### src/rtl/cpu_mem_arbiter_pkg.sv
// cpu_mem_arbiter_pkg: shared word type plus arbiter state, port and request types.
package rv32i_types;
    typedef logic [31:0] rv32i_word;
endpackage

package arbiter_types;
    import rv32i_types::*;

    typedef enum logic [1:0] {IDLE, SERVE_I, SERVE_D, DONE} arb_state_t;
    typedef enum logic {PORT_I, PORT_D} arb_port_t;

    typedef struct packed {
        logic       read;
        logic       write;
        logic [3:0] byte_enable;
        rv32i_word  address;
        rv32i_word  wdata;
    } mem_req_t;
endpackage

### src/rtl/cpu_mem_arbiter_select.sv
// arb_req_select: picks which CPU port to grant from IDLE, round-robin on a tie,
// and normalises a read+write request into a plain write.
module arb_req_select
    import arbiter_types::*;
(
    input  mem_req_t   i_req_i,
    input  mem_req_t   i_req_d,
    input  arb_port_t  i_last_grant,
    input  arb_state_t i_state,
    output logic       o_grant_valid,
    output arb_port_t  o_grant_port,
    output mem_req_t   o_sel
);
    logic     w_pend_i;
    logic     w_pend_d;
    mem_req_t w_raw;

    assign w_pend_i = i_req_i.read | i_req_i.write;
    assign w_pend_d = i_req_d.read | i_req_d.write;

    always_comb begin
        o_grant_valid = (i_state == IDLE) && (w_pend_i || w_pend_d);
        o_grant_port  = (w_pend_i && w_pend_d) ? ((i_last_grant == PORT_D) ? PORT_I : PORT_D)
                                               : (w_pend_i ? PORT_I : PORT_D);
        w_raw         = (o_grant_port == PORT_I) ? i_req_i : i_req_d;
        o_sel         = w_raw;
        o_sel.read    = w_raw.read & ~w_raw.write;
    end
endmodule

### src/rtl/cpu_mem_arbiter.sv
// cpu_mem_arbiter: serialises the CPU instruction and data memory ports onto one
// registered downstream port, one transaction at a time, round-robin on contention.
module cpu_mem_arbiter
    import arbiter_types::*;
(
    input  logic        clk,
    input  logic        rst,
    input  logic        i_mem_read,
    input  logic        i_mem_write,
    input  logic [3:0]  i_mem_byte_enable,
    input  logic [31:0] i_mem_address,
    input  logic [31:0] i_mem_wdata,
    output logic        i_mem_resp,
    output logic [31:0] i_mem_rdata,
    input  logic        d_mem_read,
    input  logic        d_mem_write,
    input  logic [3:0]  d_mem_byte_enable,
    input  logic [31:0] d_mem_address,
    input  logic [31:0] d_mem_wdata,
    output logic        d_mem_resp,
    output logic [31:0] d_mem_rdata,
    output logic        mem_read,
    output logic        mem_write,
    output logic [3:0]  mem_byte_enable,
    output logic [31:0] mem_address,
    output logic [31:0] mem_wdata,
    input  logic        mem_resp,
    input  logic [31:0] mem_rdata
);
    arb_state_t r_state;
    arb_state_t w_next;
    arb_port_t  r_last_grant;
    arb_port_t  w_grant_port;
    mem_req_t   r_req;
    mem_req_t   w_req_i;
    mem_req_t   w_req_d;
    mem_req_t   w_sel;
    logic       w_grant_valid;
    logic       w_resp_hit;

    assign w_req_i = '{read: i_mem_read, write: i_mem_write, byte_enable: i_mem_byte_enable,
                       address: i_mem_address, wdata: i_mem_wdata};
    assign w_req_d = '{read: d_mem_read, write: d_mem_write, byte_enable: d_mem_byte_enable,
                       address: d_mem_address, wdata: d_mem_wdata};

    arb_req_select u_select (
        .i_req_i       (w_req_i),
        .i_req_d       (w_req_d),
        .i_last_grant  (r_last_grant),
        .i_state       (r_state),
        .o_grant_valid (w_grant_valid),
        .o_grant_port  (w_grant_port),
        .o_sel         (w_sel)
    );

    // DONE falls to the default arm: one dead cycle so a held old request is not re-served.
    always_comb begin
        w_next     = r_state;
        i_mem_resp = 1'b0;
        d_mem_resp = 1'b0;
        case (r_state)
            IDLE:    w_next = w_grant_valid ? ((w_grant_port == PORT_I) ? SERVE_I : SERVE_D) : IDLE;
            SERVE_I: begin
                i_mem_resp = mem_resp;
                w_next     = mem_resp ? DONE : SERVE_I;
            end
            SERVE_D: begin
                d_mem_resp = mem_resp;
                w_next     = mem_resp ? DONE : SERVE_D;
            end
            default: w_next = IDLE;
        endcase
    end

    assign w_resp_hit = i_mem_resp | d_mem_resp;

    always_ff @(posedge clk or posedge rst) begin
        if (rst) begin
            r_state      <= IDLE;
            r_last_grant <= PORT_D;
            r_req        <= '0;
        end else begin
            r_state <= w_next;
            if (w_grant_valid) begin
                r_req <= w_sel;
            end else if (w_resp_hit) begin
                r_req.read   <= 1'b0;
                r_req.write  <= 1'b0;
                r_last_grant <= (r_state == SERVE_I) ? PORT_I : PORT_D;
            end
        end
    end

    assign mem_read        = r_req.read;
    assign mem_write       = r_req.write;
    assign mem_byte_enable = r_req.byte_enable;
    assign mem_address     = r_req.address;
    assign mem_wdata       = r_req.wdata;
    assign i_mem_rdata     = mem_rdata;
    assign d_mem_rdata     = mem_rdata;
endmodule
### config.mk
export PLATFORM = asap7
export DESIGN_NAME = cpu_mem_arbiter
export DESIGN_NICKNAME = d
export VERILOG_FILES = /design/src/rtl/cpu_mem_arbiter_pkg.sv /design/src/rtl/cpu_mem_arbiter_select.sv /design/src/rtl/cpu_mem_arbiter.sv
export SDC_FILE = /design/constraint.sdc
export NUM_CORES = 1
export LEC_CHECK = 0
export BUFFER_PORTS_ARGS = -buffer_cell BUFx3_ASAP7_75t_R
export CORE_MARGIN = 0.5
export CORE_UTILIZATION = 42
export CORNER = WC
export CTS_CLUSTER_DIAMETER = 10
export CTS_CLUSTER_SIZE = 40
export DETAILED_ROUTE_END_ITERATION = 10
export GPL_TIMING_DRIVEN = 0
export PLACE_DENSITY = 0.92
export SLEW_MARGIN = 0
export SYNTH_ARGS = -nofsm -noshare
export SYNTH_HDL_FRONTEND = slang
export SYNTH_SLANG_ARGS = --single-unit
export TNS_END_PERCENT = 20
### constraint.sdc
# times in ps, capacitances in fF
create_clock -name clk -period 610 [get_ports clk]
set_input_delay 122 -clock clk [delete_from_list [all_inputs] [get_ports clk]]
set_output_delay 122 -clock clk [all_outputs]
set_load 5 [all_outputs]
==> summary.md, run 1 <==
| Metric | Value |
|---|---|
| Port Buffer Count | 278 |
| Switching power | ~0.3 mW |
| PwrDens | ~8600 nW/um2 |
| Worst hold slack | 34.4 ps |
| Switching part of the total | about 41% |
| Clock sinks | 73 |
| Warnings from Yosys | 1 |
| FF+latch count, synth | 73 |
| Hold-fix buffers, CTS | 0 |
| Final ANT Viol Nets | 0 |
| Clk Latency, worst-skew pair | ~90 ps |
| Die height | 12.1 um |
| CP Max Fanout | 5 |
| Placed insts | between 700 and 800 |
| WP buf/inv | 3 |
| Clock power frac | 10.2% |
| Comb power frac | about three fifths |
| DR WL/cell | 1.93 um |
| Row Count | roughly 40 |
| Final min period | 489 ps |
| CTS max path bufs | 2 |
| Startpoint Class | flop |
| CP max stage cell | DFFASRHQNx1 |
| Antenna diodes | 0 |
| CTS Root Cell | BUFx4 |
| Adder-Cell Fraction of Synth Area | 0% |
| Leakage | 909 nW |
| Post-CTS setup buffer count | 0 |
| Sum Neg Setup Slack | 0 ps |
| Setup Skew | between 6 and 7 ps |
| Post-synthesis compound-gate area fraction | ~25% |
| Die span in x | 12.1 um |
| Worst VDD drop | about 6.1 mV |
| M2 Routed Length | 441 um |
| Share of Yosys cell area claimed by the top area cell type | 53.1% |
| Nets | between 800 and 900 |
| Final Cycle Share | between 80% and 90% |
| Number of max-cap violations | 0 |
| Initial Util | 42.5% |
| Post-synthesis sequential area ratio | between 50% and 60% |
| Max_slew headroom | 70.0% |
| Delay-heaviest family, CP | flip-flops |
| Post-synthesis xor/xnor area fraction | 0.308% |
| H-tree levels | 3 |
| Int Pwr | 0.431 mW |
| GP Congestion | about 0.58 |
| Status | finished clean |
| PostCTS Resize Cnt | 0 |
| Initial drt markers | between 100 and 150 |
| Vias | 5070 |
| Post-Synthesis Cell Area | 52.1 um2 |
| Cts bufs inserted | 9 |
| Worst hold-check path type | in -> async |
| Die area | 147 um2 |
| Slew @ Worst Pin | 95.9 ps |
| Syn Area/Cell | between 0.15 and 0.2 um2 |
| Cell count after synthesis | 329 |
| M3 routed WL | 715 um |
| CP Data Arrival Time | between 300 and 400 ps |
| Simple-gate share of the synthesized area | under 10% |
| Seq pwr share | 28.8% |
| Fraction of layout cells with a size suffix above 1 | 66.0% |
| Final cell count without fillers | approximately 800 |
| Total GRT Usage | 12.1% |
| CTS tree | done |
| First-pass GRT wire length | 2320 um |
| Highest Clock Rate | between 2000 and 2500 MHz |
| Worst path max stage delay | between 100 and 150 ps |
| Ports | a little over 300 |
| # DRC | 0 |
| Critical path class | reg -> out |
| RSZ-0062 raised after global routing | no |
| Area grow syn2layout | 61.9% |
| Synth area leaders | DFFASRHQNx1, AO222x2, BUFx2 |
| Largest family of logic cells by synthesized area | compound AO/OA/AOI/OAI gates |
| M4 WL | around 190 um |
| Critical Path Sink Type | output port |
| Routed wire length | 1500 um |
| Post-detail-place hpwl | 1230 um |
| Final Hold Vio Count | 0 |
| Vias in the first global route | 5102 |
| Total congestion overflow | 0 |
| Cells along the critical path | INVx1 -> AND3x1 -> BUFx2 -> BUFx3 |
| Vias/cell | 6.51 |
| Yosys cell types | 21 |
| Final Max Tran Viols | 0 |
| Pre-antenna DRT Iters | 4 |
| Final Setup Violations | 0 |
| Cell taking the most area after synthesis | DFFASRHQNx1 |
| CTS clock-pin slew for the worst setup and hold paths | approximately 39 ps |
| Core Area | 123 um2 |
| WP data required | 488 ps |
| Largest net degree at the start of global routing | 33 |
[state kept, by name (all words and copies together), names as in the netlist]
name	cells
mem_wdata	32
r_last_grant	1
mem_write	1
mem_read	1
mem_address	32
mem_byte_enable	4
r_state	2
[cells in the mapped netlist (all sizes together)]
cell       count
OR4            1
BUF           87
AND3           1
TIEHI          1
AO32           1
AO222         68
OAI21          3
INV           77
AOI22          1
OR2            1
OA211          3
OA21           1
NOR2           1
XOR2           1
NAND2          2
AND2           2
DFFASRHQN     73
OR3            2
AO21           3
[per-layer routing]
layer / GRT usage, % / up-vias / share of wire, %
M1: - / 1773 / -
M2: 24.0 / 2551 / 29
M3: 24.2 / 527 / 48
M4: 4.33 / 219 / 12
M5: 7.22 / 0 / 11
M6: 0 / 0 / 0
M7: 0 / - / 0
[kinds of logic after synthesis]
family                 count (synthesis)
AO/OA/AOI/OAI                         80
buffers and inverters                164
XOR/XNOR                               1
other                                  1
flip-flops                            73
AND/OR/NAND/NOR                       10
[layout by cell type, fill, tap and decap left out]
cell type    instances
AND2x4               1
BUFx10               1
OR3x1                2
BUFx4                9
DFFASRHQNx1         73
INVx5                1
BUFx2               82
OR2x2                1
INVx1               76
OA21x2               1
TIEHIx1             73
INVx3                3
BUFx8                1
OR4x1                1
NOR2x1               1
AND3x1               1
AO222x2             68
XOR2x2               1
OAI21x1              3
AND2x2               1
AO32x1               1
AOI22x1              1
BUFx3              278
BUFx16f              2
AO21x1               3
INVx6                1
OA211x2              3
BUFx6f               5
INVx4                1
NAND2x1              2
[area by class of cell]
class | instances | area, um2
repair buffers | 280 | 25.0
tie cells | 73 | 3.19
multi-input cells | 91 | 14.3
clock inverters | 5 | 0.452
fillers | 561 | 38.1
inverters | 77 | 3.40
flip-flops and latches | 73 | 27.7
plain buffers | 87 | 6.71
well taps | 82 | 2.39
clock buffers | 11 | 1.30
[worst paths after layout]
kind	end	depth (start not counted)	slack, ps	startpoint
setup / recovery	i_mem_resp	4	121	r_state[0]$_DFF_PP0_
hold / removal	mem_wdata[8]$_DFFE_PP0P_	2	34	rst
setup reg to reg	mem_address[28]$_DFFE_PP0P_	5	208	r_state[0]$_DFF_PP0_
hold reg to reg	r_last_grant$_DFFE_PP1P_	1	99	r_last_grant$_DFFE_PP1P_
max in group asynchronous	r_last_grant$_DFFE_PP1P_	3	468	rst
min in group clk	mem_wdata[4]$_DFFE_PP0P_	2	65	d_mem_wdata[4]
[stage by stage]
| step | utilization (%) | power (mW) | instance area [um2] | setup WS (ps) |
|---|---|---|---|---|
| 2_1_floorplan | - | 0.519 | 55.3 | 41.7 |
| 5_1_grt | 68.9 | 0.747 | 84.4 | 105 |
| 3_5_place_dp | 67.4 | 0.652 | 82.7 | 158 |
| 4_1_cts | 68.9 | 0.727 | 84.4 | 120 |
| 6_report | 68.9 | 0.726 | 84.4 | 121 |
| 3_3_place_gp | 66.9 | 0.646 | 82.0 | -73.3 |
[worst reg2reg max path, stage by stage, from the launching register on]
cell	delay, ps
DFFASRHQNx1	129
AND2x4	50
OA211x2	70
BUFx6f	42
BUFx6f	34
AO222x2	69
[power by group through the flow]
stage | Sequential, mW | Clock [mW] | Combinational, mW
6_report | 0.209 | 0.0743 | 0.442
5_1_grt | 0.212 | 0.0789 | 0.456
4_1_cts | 0.210 | 0.0751 | 0.442
3_5_place_dp | 0.213 | 0 | 0.440
3_3_place_gp | 0.212 | 0 | 0.434
2_1_floorplan | 0.210 | 0 | 0.309
Power figures use the tool's default switching activity.
==> inputs of run 2 (changes only) <==
Settings changed: CORE_UTILIZATION 42 to 38, PLACE_DENSITY 0.92 to 0.88.
Clock period 610 ps to 410 ps, I/O delays scaled along.
==> run 2 against run 1 <==
Effect of this change: critical path depth up 2; clock skew grew 0.37 ps; power rose by 49%; utilization fell by 5.8 points; sequential share of layout area fell by 0.36 points; largest cell class unchanged; critical path type is now reg -> reg; wire length down 1.4%.
==> summary.md, run 2 (synthesis results as in run 1) <==
| Metric | Value |
|---|---|
| Core Area | 135 um2 (+11%) |
| Pre-CTS setup slack | -4.19 ps (-162 ps) |
| WP data required | 492 ps (+4 ps) |
| CTS Root Cell | BUFx4 |
| H-tree levels | 3 (unchanged) |
| M4 WL | 187 um (+0.54%) |
| Clock sinks | 73 (unchanged) |
| Critical path class | reg -> reg |
| Die area | 162 um2 (+9.6%) |
| Worst hold-check path type | in -> reg |
| DP Area | 82.8 um2 (+0.14%) |
| Min-delay src | d_mem_address[9] |
| Largest net degree at the start of global routing | 33 (unchanged) |
| Final Setup Violations | 0 (unchanged) |
| Row Count | 43 (+4.9%) |
| # DRC | 0 (unchanged) |
| CP Data Arrival Time | 485 ps (+117 ps) |
| Slew @ Worst Pin | 98.0 ps (+2.09 ps) |
| Final Cycle Share | 98.1% |
| Initial drt markers | 116 (-17%) |
| CTS max path bufs | 2 (unchanged) |
| Port Buffer Count | 278 (unchanged) |
| Area grow syn2layout | 63.7% |
| Startpoint Class | flop |
| Placed insts | 767 (+0.52%) |
| Final cell count without fillers | 795 (+2.1%) |
| Int Pwr | 0.646 mW (+50%) |
| Clk Latency, worst-skew pair | 90 ps (about the same) |
| Total GRT Usage | 11.0% (-1.1 points) |
| Vias in the first global route | 5059 (-0.84%) |
| Die height | 12.7 um (+4.7%) |
| CP Max Fanout | 10 (+5) |
| PwrDens | 12700 nW/um2 (+48%) |
| Switching part of the total | 40.3% (-0.24 points) |
| Ports | 311 (unchanged) |
| Number of max-cap violations | 0 (unchanged) |
| Final Max Tran Viols | 0 (unchanged) |
| First-pass GRT wire length | 2300 um (-0.65%) |
| Initial Util | 38.5% (-4.0 points) |
| Final Hold Vio Count | 0 (unchanged) |
| Most frequent cells in the layout | BUFx3, BUFx2, INVx1, DFFASRHQNx1, TIEHIx1 |
| Post-detail-place hpwl | 1210 um (-1.6%) |
| Vias/cell | 6.34 (-2.7%) |
| Pre-antenna DRT Iters | 4 (unchanged) |
| Setup Skew | 6.49 ps (+0.366 ps) |
| Seq pwr share | 28.5% (-0.3 points) |
| Total congestion overflow | 0 (unchanged) |
| Highest Clock Rate | between 2000 and 2500 MHz |
| Sum Neg Setup Slack | 0 ps (unchanged) |
| Fin util | 63.0% (-5.8 points) |
| Crit path launch | r_state[1]$_DFF_PP0_ |
| Cts bufs inserted | 9 (unchanged) |
| Worst r2r src | r_state[1]$_DFF_PP0_ |
| Vias | 5037 (-0.65%) |
| Clock power frac | 9.4% (-0.8 points) |
| Fraction of layout cells with a size suffix above 1 | 66.7% (+0.72 points) |
| Final ANT Viol Nets | 0 (unchanged) |
| Final min period | roughly 400 ps |
| Max_slew headroom | 69.4% (-0.65 points) |
| Antenna diodes | 0 (unchanged) |
| Critical Path Sink Type | flop |
| Status | finished clean |
| Die span in x | 12.7 um (+4.7%) |
| Comb power frac | 62.1% (+1.2 points) |
| CTS clock-pin slew for the worst setup and hold paths | 36 ps (-2 ps) |
| Most common cell after layout, fill and taps aside | BUFx3 |
| M3 routed WL | 699 um (-2.2%) |
| Design Area, Final | 85.4 um2 (+1.1%) |
| Switching power | 0.437 mW (+48%) |
| Worst hold slack | 25.0 ps (-9.40 ps) |
| CTS tree | done |
| M2 Routed Length | 445 um (+0.91%) |
| GP Congestion | 0.588 (+0.70%) |
| Nets | 879 (+1.4%) |
| DR WL/cell | 1.86 um (-3.4%) |
| Leakage | 924 nW (+1.6%) |
| Worst VDD drop | 5.40 mV (-11%) |
| Worst setup margin | 7.65 ps (-113 ps) |
| Pwr Total | 1.08 mW (+49%) |
| Routed wire length | 1480 um (-1.4%) |
| RSZ-0062 raised after global routing | yes |
[run 2: worst max-delay path: stages (launching register included)]
cell and delay, ps:
DFFASRHQNx1 108, BUFx3 40, AND2x4 30, OA211x2 72, BUFx6f 41, BUFx6f 33, AO222x2 67
[run 2: layout make-up]
type                            count  area (um2)
Fill cell                         626        50.1
Tap cell                           86        2.51
Sequential cell                    73        27.7
Multi-Input combinational cell     91        14.3
Clock buffer                       12        1.24
Buffer                             86        6.65
Inverter                           77        3.40
Timing Repair Buffer              293        26.0
Clock inverter                      4       0.335
Tie cell                           73        3.19
[run 2: path summary, 6_finish.rpt]
path | end | slack [ps] | depth (start not counted)
max in group asynchronous | r_last_grant$_DFFE_PP1P_ | 274 | 4
setup reg to reg | mem_address[29]$_DFFE_PP0P_ | 8 | 6
min in group asynchronous | mem_byte_enable[1]$_DFFE_PP0P_ | 25 | 3
hold / removal | mem_address[9]$_DFFE_PP0P_ | 25 | 2
setup / recovery | mem_address[29]$_DFFE_PP0P_ | 8 | 6
hold reg to reg | r_last_grant$_DFFE_PP1P_ | 97 | 1
[run 2: power by group through the flow]
stage	Combinational, mW	Sequential [mW]	Clock, mW
2_1_floorplan	0.460	0.312	0
3_3_place_gp	0.646	0.316	0
3_5_place_dp	0.655	0.316	0
4_1_cts	0.665	0.310	0.103
5_1_grt	0.696	0.313	0.108
6_report	0.673	0.309	0.102
[run 2: routing by layer]
metal,track usage [%],vias up,part of all wire [%]
M1,-,1797,-
M2,22.0,2488,30
M3,21.9,530,47
M4,4.08,220,13
M5,6.61,2,10
M6,0,0,0
M7,0,-,0
[run 2: timing repair]
item                                    in CTS  in global routing
hold buffers                                 1                  0
pin swaps                                    1                  2
hold endpoints to repair                    10                  0
setup buffers                                4                  8
gates resized for setup                      2                  3
endpoints found under the setup margin       2                 23
==> inputs of run 3 (changes only) <==
Settings changed: ABC_AREA from default to 1, CORE_UTILIZATION 38 to 43, PLACE_DENSITY 0.88 to default, PLACE_DENSITY_LB_ADDON from default to 0.12.
==> run 3 against run 2 <==
Effect of this change: the flow now finishes with violations (negative setup slack); utilization is 0.92 points higher; cell count grew 38%; fmax shrank 3.4%; largest cell class unchanged; count of clock-buffer cells in the layout is 3 higher.
==> summary.md, run 3 <==
| Metric | Value |
|---|---|
| Status | finished with violations |
| Failing checks | negative setup slack |
| Final Hold Vio Count | 0 (unchanged) |
| RSZ-0062 raised after global routing | yes |
| Leakage | 1140 nW (+23%) |
| Vias/cell | 5.74 (-9.4%) |
| Routed wire length | 1730 um (+16%) |
| Post-Synthesis Cell Area | 74.3 um2 (+42%) |
| Worst Hold Depth | 3 (+1) |
| Number of max-cap violations | 0 (unchanged) |
| Row Count | 48 (+12%) |
| First-pass GRT wire length | 2720 um (+18%) |
| Final ANT Viol Nets | 0 (unchanged) |
| WP buf/inv | 2 (-1) |
| Synth top cells by count | INVx1, AOI21x1, BUFx2 |
| R2R depth | 7 (+1) |
| Syn Area/Cell | 0.120 um2 (-25%) |
| Vias | 6291 (+25%) |
| Setup Skew | 5.64 ps (-0.849 ps) |
| Most common cell after layout, fill and taps aside | BUFx3 |
| Post-synthesis compound-gate area fraction | 33.3% (+8.0 points) |
| Warnings from Yosys | 1 (unchanged) |
| Cell taking the most area after synthesis | DFFASRHQNx1 |
| Clk Latency, worst-skew pair | 92 ps (+2 ps) |
| Largest family of logic cells by synthesized area | compound AO/OA/AOI/OAI gates |
| Final Cycle Share | 102% (+3.5 points) |
| Final Max Tran Viols | 0 (unchanged) |
| CTS tree | done |
| Seq pwr share | 24.1% (-4.4 points) |
| Top-count cell post-synth | INVx1 |
| Simple-gate share of the synthesized area | 10.2% (+8.4 points) |
| Pre-CTS setup slack | -26.0 ps (-21.8 ps) |
| Post-synthesis sequential area ratio | 37.3% (-16 points) |
| Nets | 1171 (+33%) |
| # DRC | 0 (unchanged) |
| Ys async rst share | 100% (unchanged) |
| R2r setup slk | 19 ps (+12 ps) |
| Max_slew headroom | 69.2% (-0.19 points) |
| PwrDens | 11700 nW/um2 (-7.7%) |
| CTS clock-pin slew for the worst setup and hold paths | 34 ps (-3 ps) |
| Cells along the critical path | OR3x1 -> INVx1 -> BUFx3 |
| WP data required | 328 ps (-164 ps) |
| Design Area, Final | 108 um2 (+27%) |
| Synth area leaders | DFFASRHQNx1, AOI21x1, OAI21x1 |
| Slew @ Worst Pin | 98.6 ps (+0.616 ps) |
| Initial Util | 43.9% (+5.4 points) |
| Die height | 14.1 um (+11%) |
| Die area | 200 um2 (+24%) |
| Critical path class | reg -> out |
| Worst hold-check path type | in -> reg |
| GP Congestion | 0.561 (-4.6%) |
| M2 Routed Length | 620 um (+39%) |
| Startpoint Class | flop |
| Switching power | 0.610 mW (+40%) |
| Total congestion overflow | 0 (unchanged) |
| Delay-heaviest family, CP | flip-flops |
| Ys flop type | DFFASRHQNx1 |
| Pwr Total | 1.27 mW (+17%) |
| CP Data Arrival Time | 335 ps (-150 ps) |
| R2R Path End | mem_byte_enable[2]$_DFFE_PP0P_ |
| Pre-antenna DRT Iters | 3 (-1) |
| Worst setup margin | -6.53 ps (-14.2 ps) |
| DR WL/cell | 1.57 um (-16%) |
| Worst r2r src | r_state[1]$_DFF_PP0_ |
| Clock sinks | 73 (unchanged) |
| Die span in x | 14.1 um (+11%) |
| Comb power frac | 65.7% (+3.6 points) |
| M4 WL | 217 um (+16%) |
| Post-synthesis xor/xnor area fraction | 0% (-0.31 points) |
| Port Buffer Count | 278 (unchanged) |
| M3 routed WL | 744 um (+6.4%) |
| Antenna diodes | 0 (unchanged) |
| Cts bufs inserted | 9 (unchanged) |
| Vias in the first global route | 6157 (+22%) |
| Adder-Cell Fraction of Synth Area | 0% (unchanged) |
| Share of Yosys cell area claimed by the top area cell type | 37.3% (-16 points) |
| Total GRT Usage | 10.7% (-0.30 points) |
| Worst path max stage delay | 119 ps (+11 ps) |
| CP max stage cell | DFFASRHQNx1 |
| Initial drt markers | 121 (+4.3%) |
| Max layer used | M5 |
| DP Area | 105 um2 (+27%) |
| Highest Clock Rate | 2400 MHz (-3.4%) |
| Area grow syn2layout | 45.8% |
| FF+latch count, synth | 73 (unchanged) |
| Min-delay src | i_mem_wdata[25] |
| CTS max path bufs | 2 (unchanged) |
| CP Max Fanout | 4 (-6) |
| Final Setup Violations | 1 (+1) |
| Clock power frac | 10.2% (+0.8 points) |
| Worst hold slack | 14.8 ps (-10.2 ps) |
| Worst VDD drop | 3.14 mV (-42%) |
| Largest net degree at the start of global routing | 27 (-18%) |
| Hold endpoint | mem_wdata[25]$_DFFE_PP0P_ |
| Int Pwr | 0.659 mW (+2.0%) |
| Fraction of layout cells with a size suffix above 1 | 41.1% (-26 points) |
| Critical Path Sink Type | output port |
| Yosys cell types | 15 (-29%) |
| Ports | 311 (unchanged) |
| Final min period | 417 ps (+14.2 ps) |
| Switching part of the total | 48.0% (+7.7 points) |
| H-tree levels | 3 (unchanged) |
| Core Area | 169 um2 (+25%) |
| CTS Root Cell | BUFx4 |
| Post-detail-place hpwl | 1390 um (+15%) |
| Cell count after synthesis | 621 (+89%) |
| Most frequent cells in the layout | BUFx3, INVx1, AOI21x1, BUFx2, NAND2x1 |
-- run 3: how the worst max path moves through the flow --
stage,from,end,depth (start not counted)
after global routing,r_state[0]$_DFF_PP0_,i_mem_resp,3
after CTS,r_state[0]$_DFF_PP0_,i_mem_resp,3
after global placement,d_mem_write,mem_address[23]$_DFFE_PP0P_,8
final,r_state[0]$_DFF_PP0_,i_mem_resp,3
after floorplan,r_state[0]$_DFF_PP0_,mem_address[10]$_DFFE_PP0P_,6
after detailed placement,d_mem_write,mem_address[20]$_DFFE_PP0P_,8
-- run 3: cell type report --
type                    count  area [um2]
plain buffers              99        7.67
repair buffers            292        26.0
inverters                 149        6.59
flip-flops and latches     73        27.7
multi-input cells         299        32.3
fillers                  1012        61.1
tie cells                  73        3.19
clock buffers              15        2.06
well taps                  96        2.80
-- run 3: kinds of logic (layout without fill, tap and decap cells) --
family,after synthesis,count (layout)
compound gates,213,213
buf+inv,248,555
flops,73,73
other cells,1,73
simple gates,86,86
-- run 3: power groups by stage --
stage	logic (mW)	clock network, mW	registers [mW]
after global routing	0.876	0.137	0.310
after CTS	0.837	0.131	0.306
after detailed placement	0.828	0	0.311
final	0.835	0.129	0.306
after global placement	0.823	0	0.311
after floorplan	0.613	0	0.309
-- run 3: timing repair --
action	in CTS	in global routing
endpoints found under the hold margin	9	0
resized for setup	1	0
hold buffers	1	0
pin swaps	3	1
setup buffers	5	5
endpoints found under the setup margin	12	64
-- run 3: worst reg2reg max path, stage delays in order, from the launching register on --
cell and delay [ps]:
DFFASRHQNx1 95, BUFx3 36, NAND2x1 19, AOI21x1 44, INVx3 36, BUFx3 57
BUFx6f 49, OAI21x1 24
-- run 3: metal layers --
layer	up-vias	global-route usage [%]
M3	455	19.5
M7	-	0
M5	0	5.29
M4	190	4.30
M6	0	0
M2	3139	24.2
M1	2507	-
-- run 3: per-stage QoR --
stage | TNS, ps | instances | util [%]
after floorplan | 0 | 693 | -
after global placement | -610 | 1067 | 61.7
after detailed placement | -394 | 1070 | 62.2
after CTS | -4.26 | 1091 | 63.7
after global routing | -27.7 | 1096 | 63.9
final | -6.53 | 1096 | 63.9
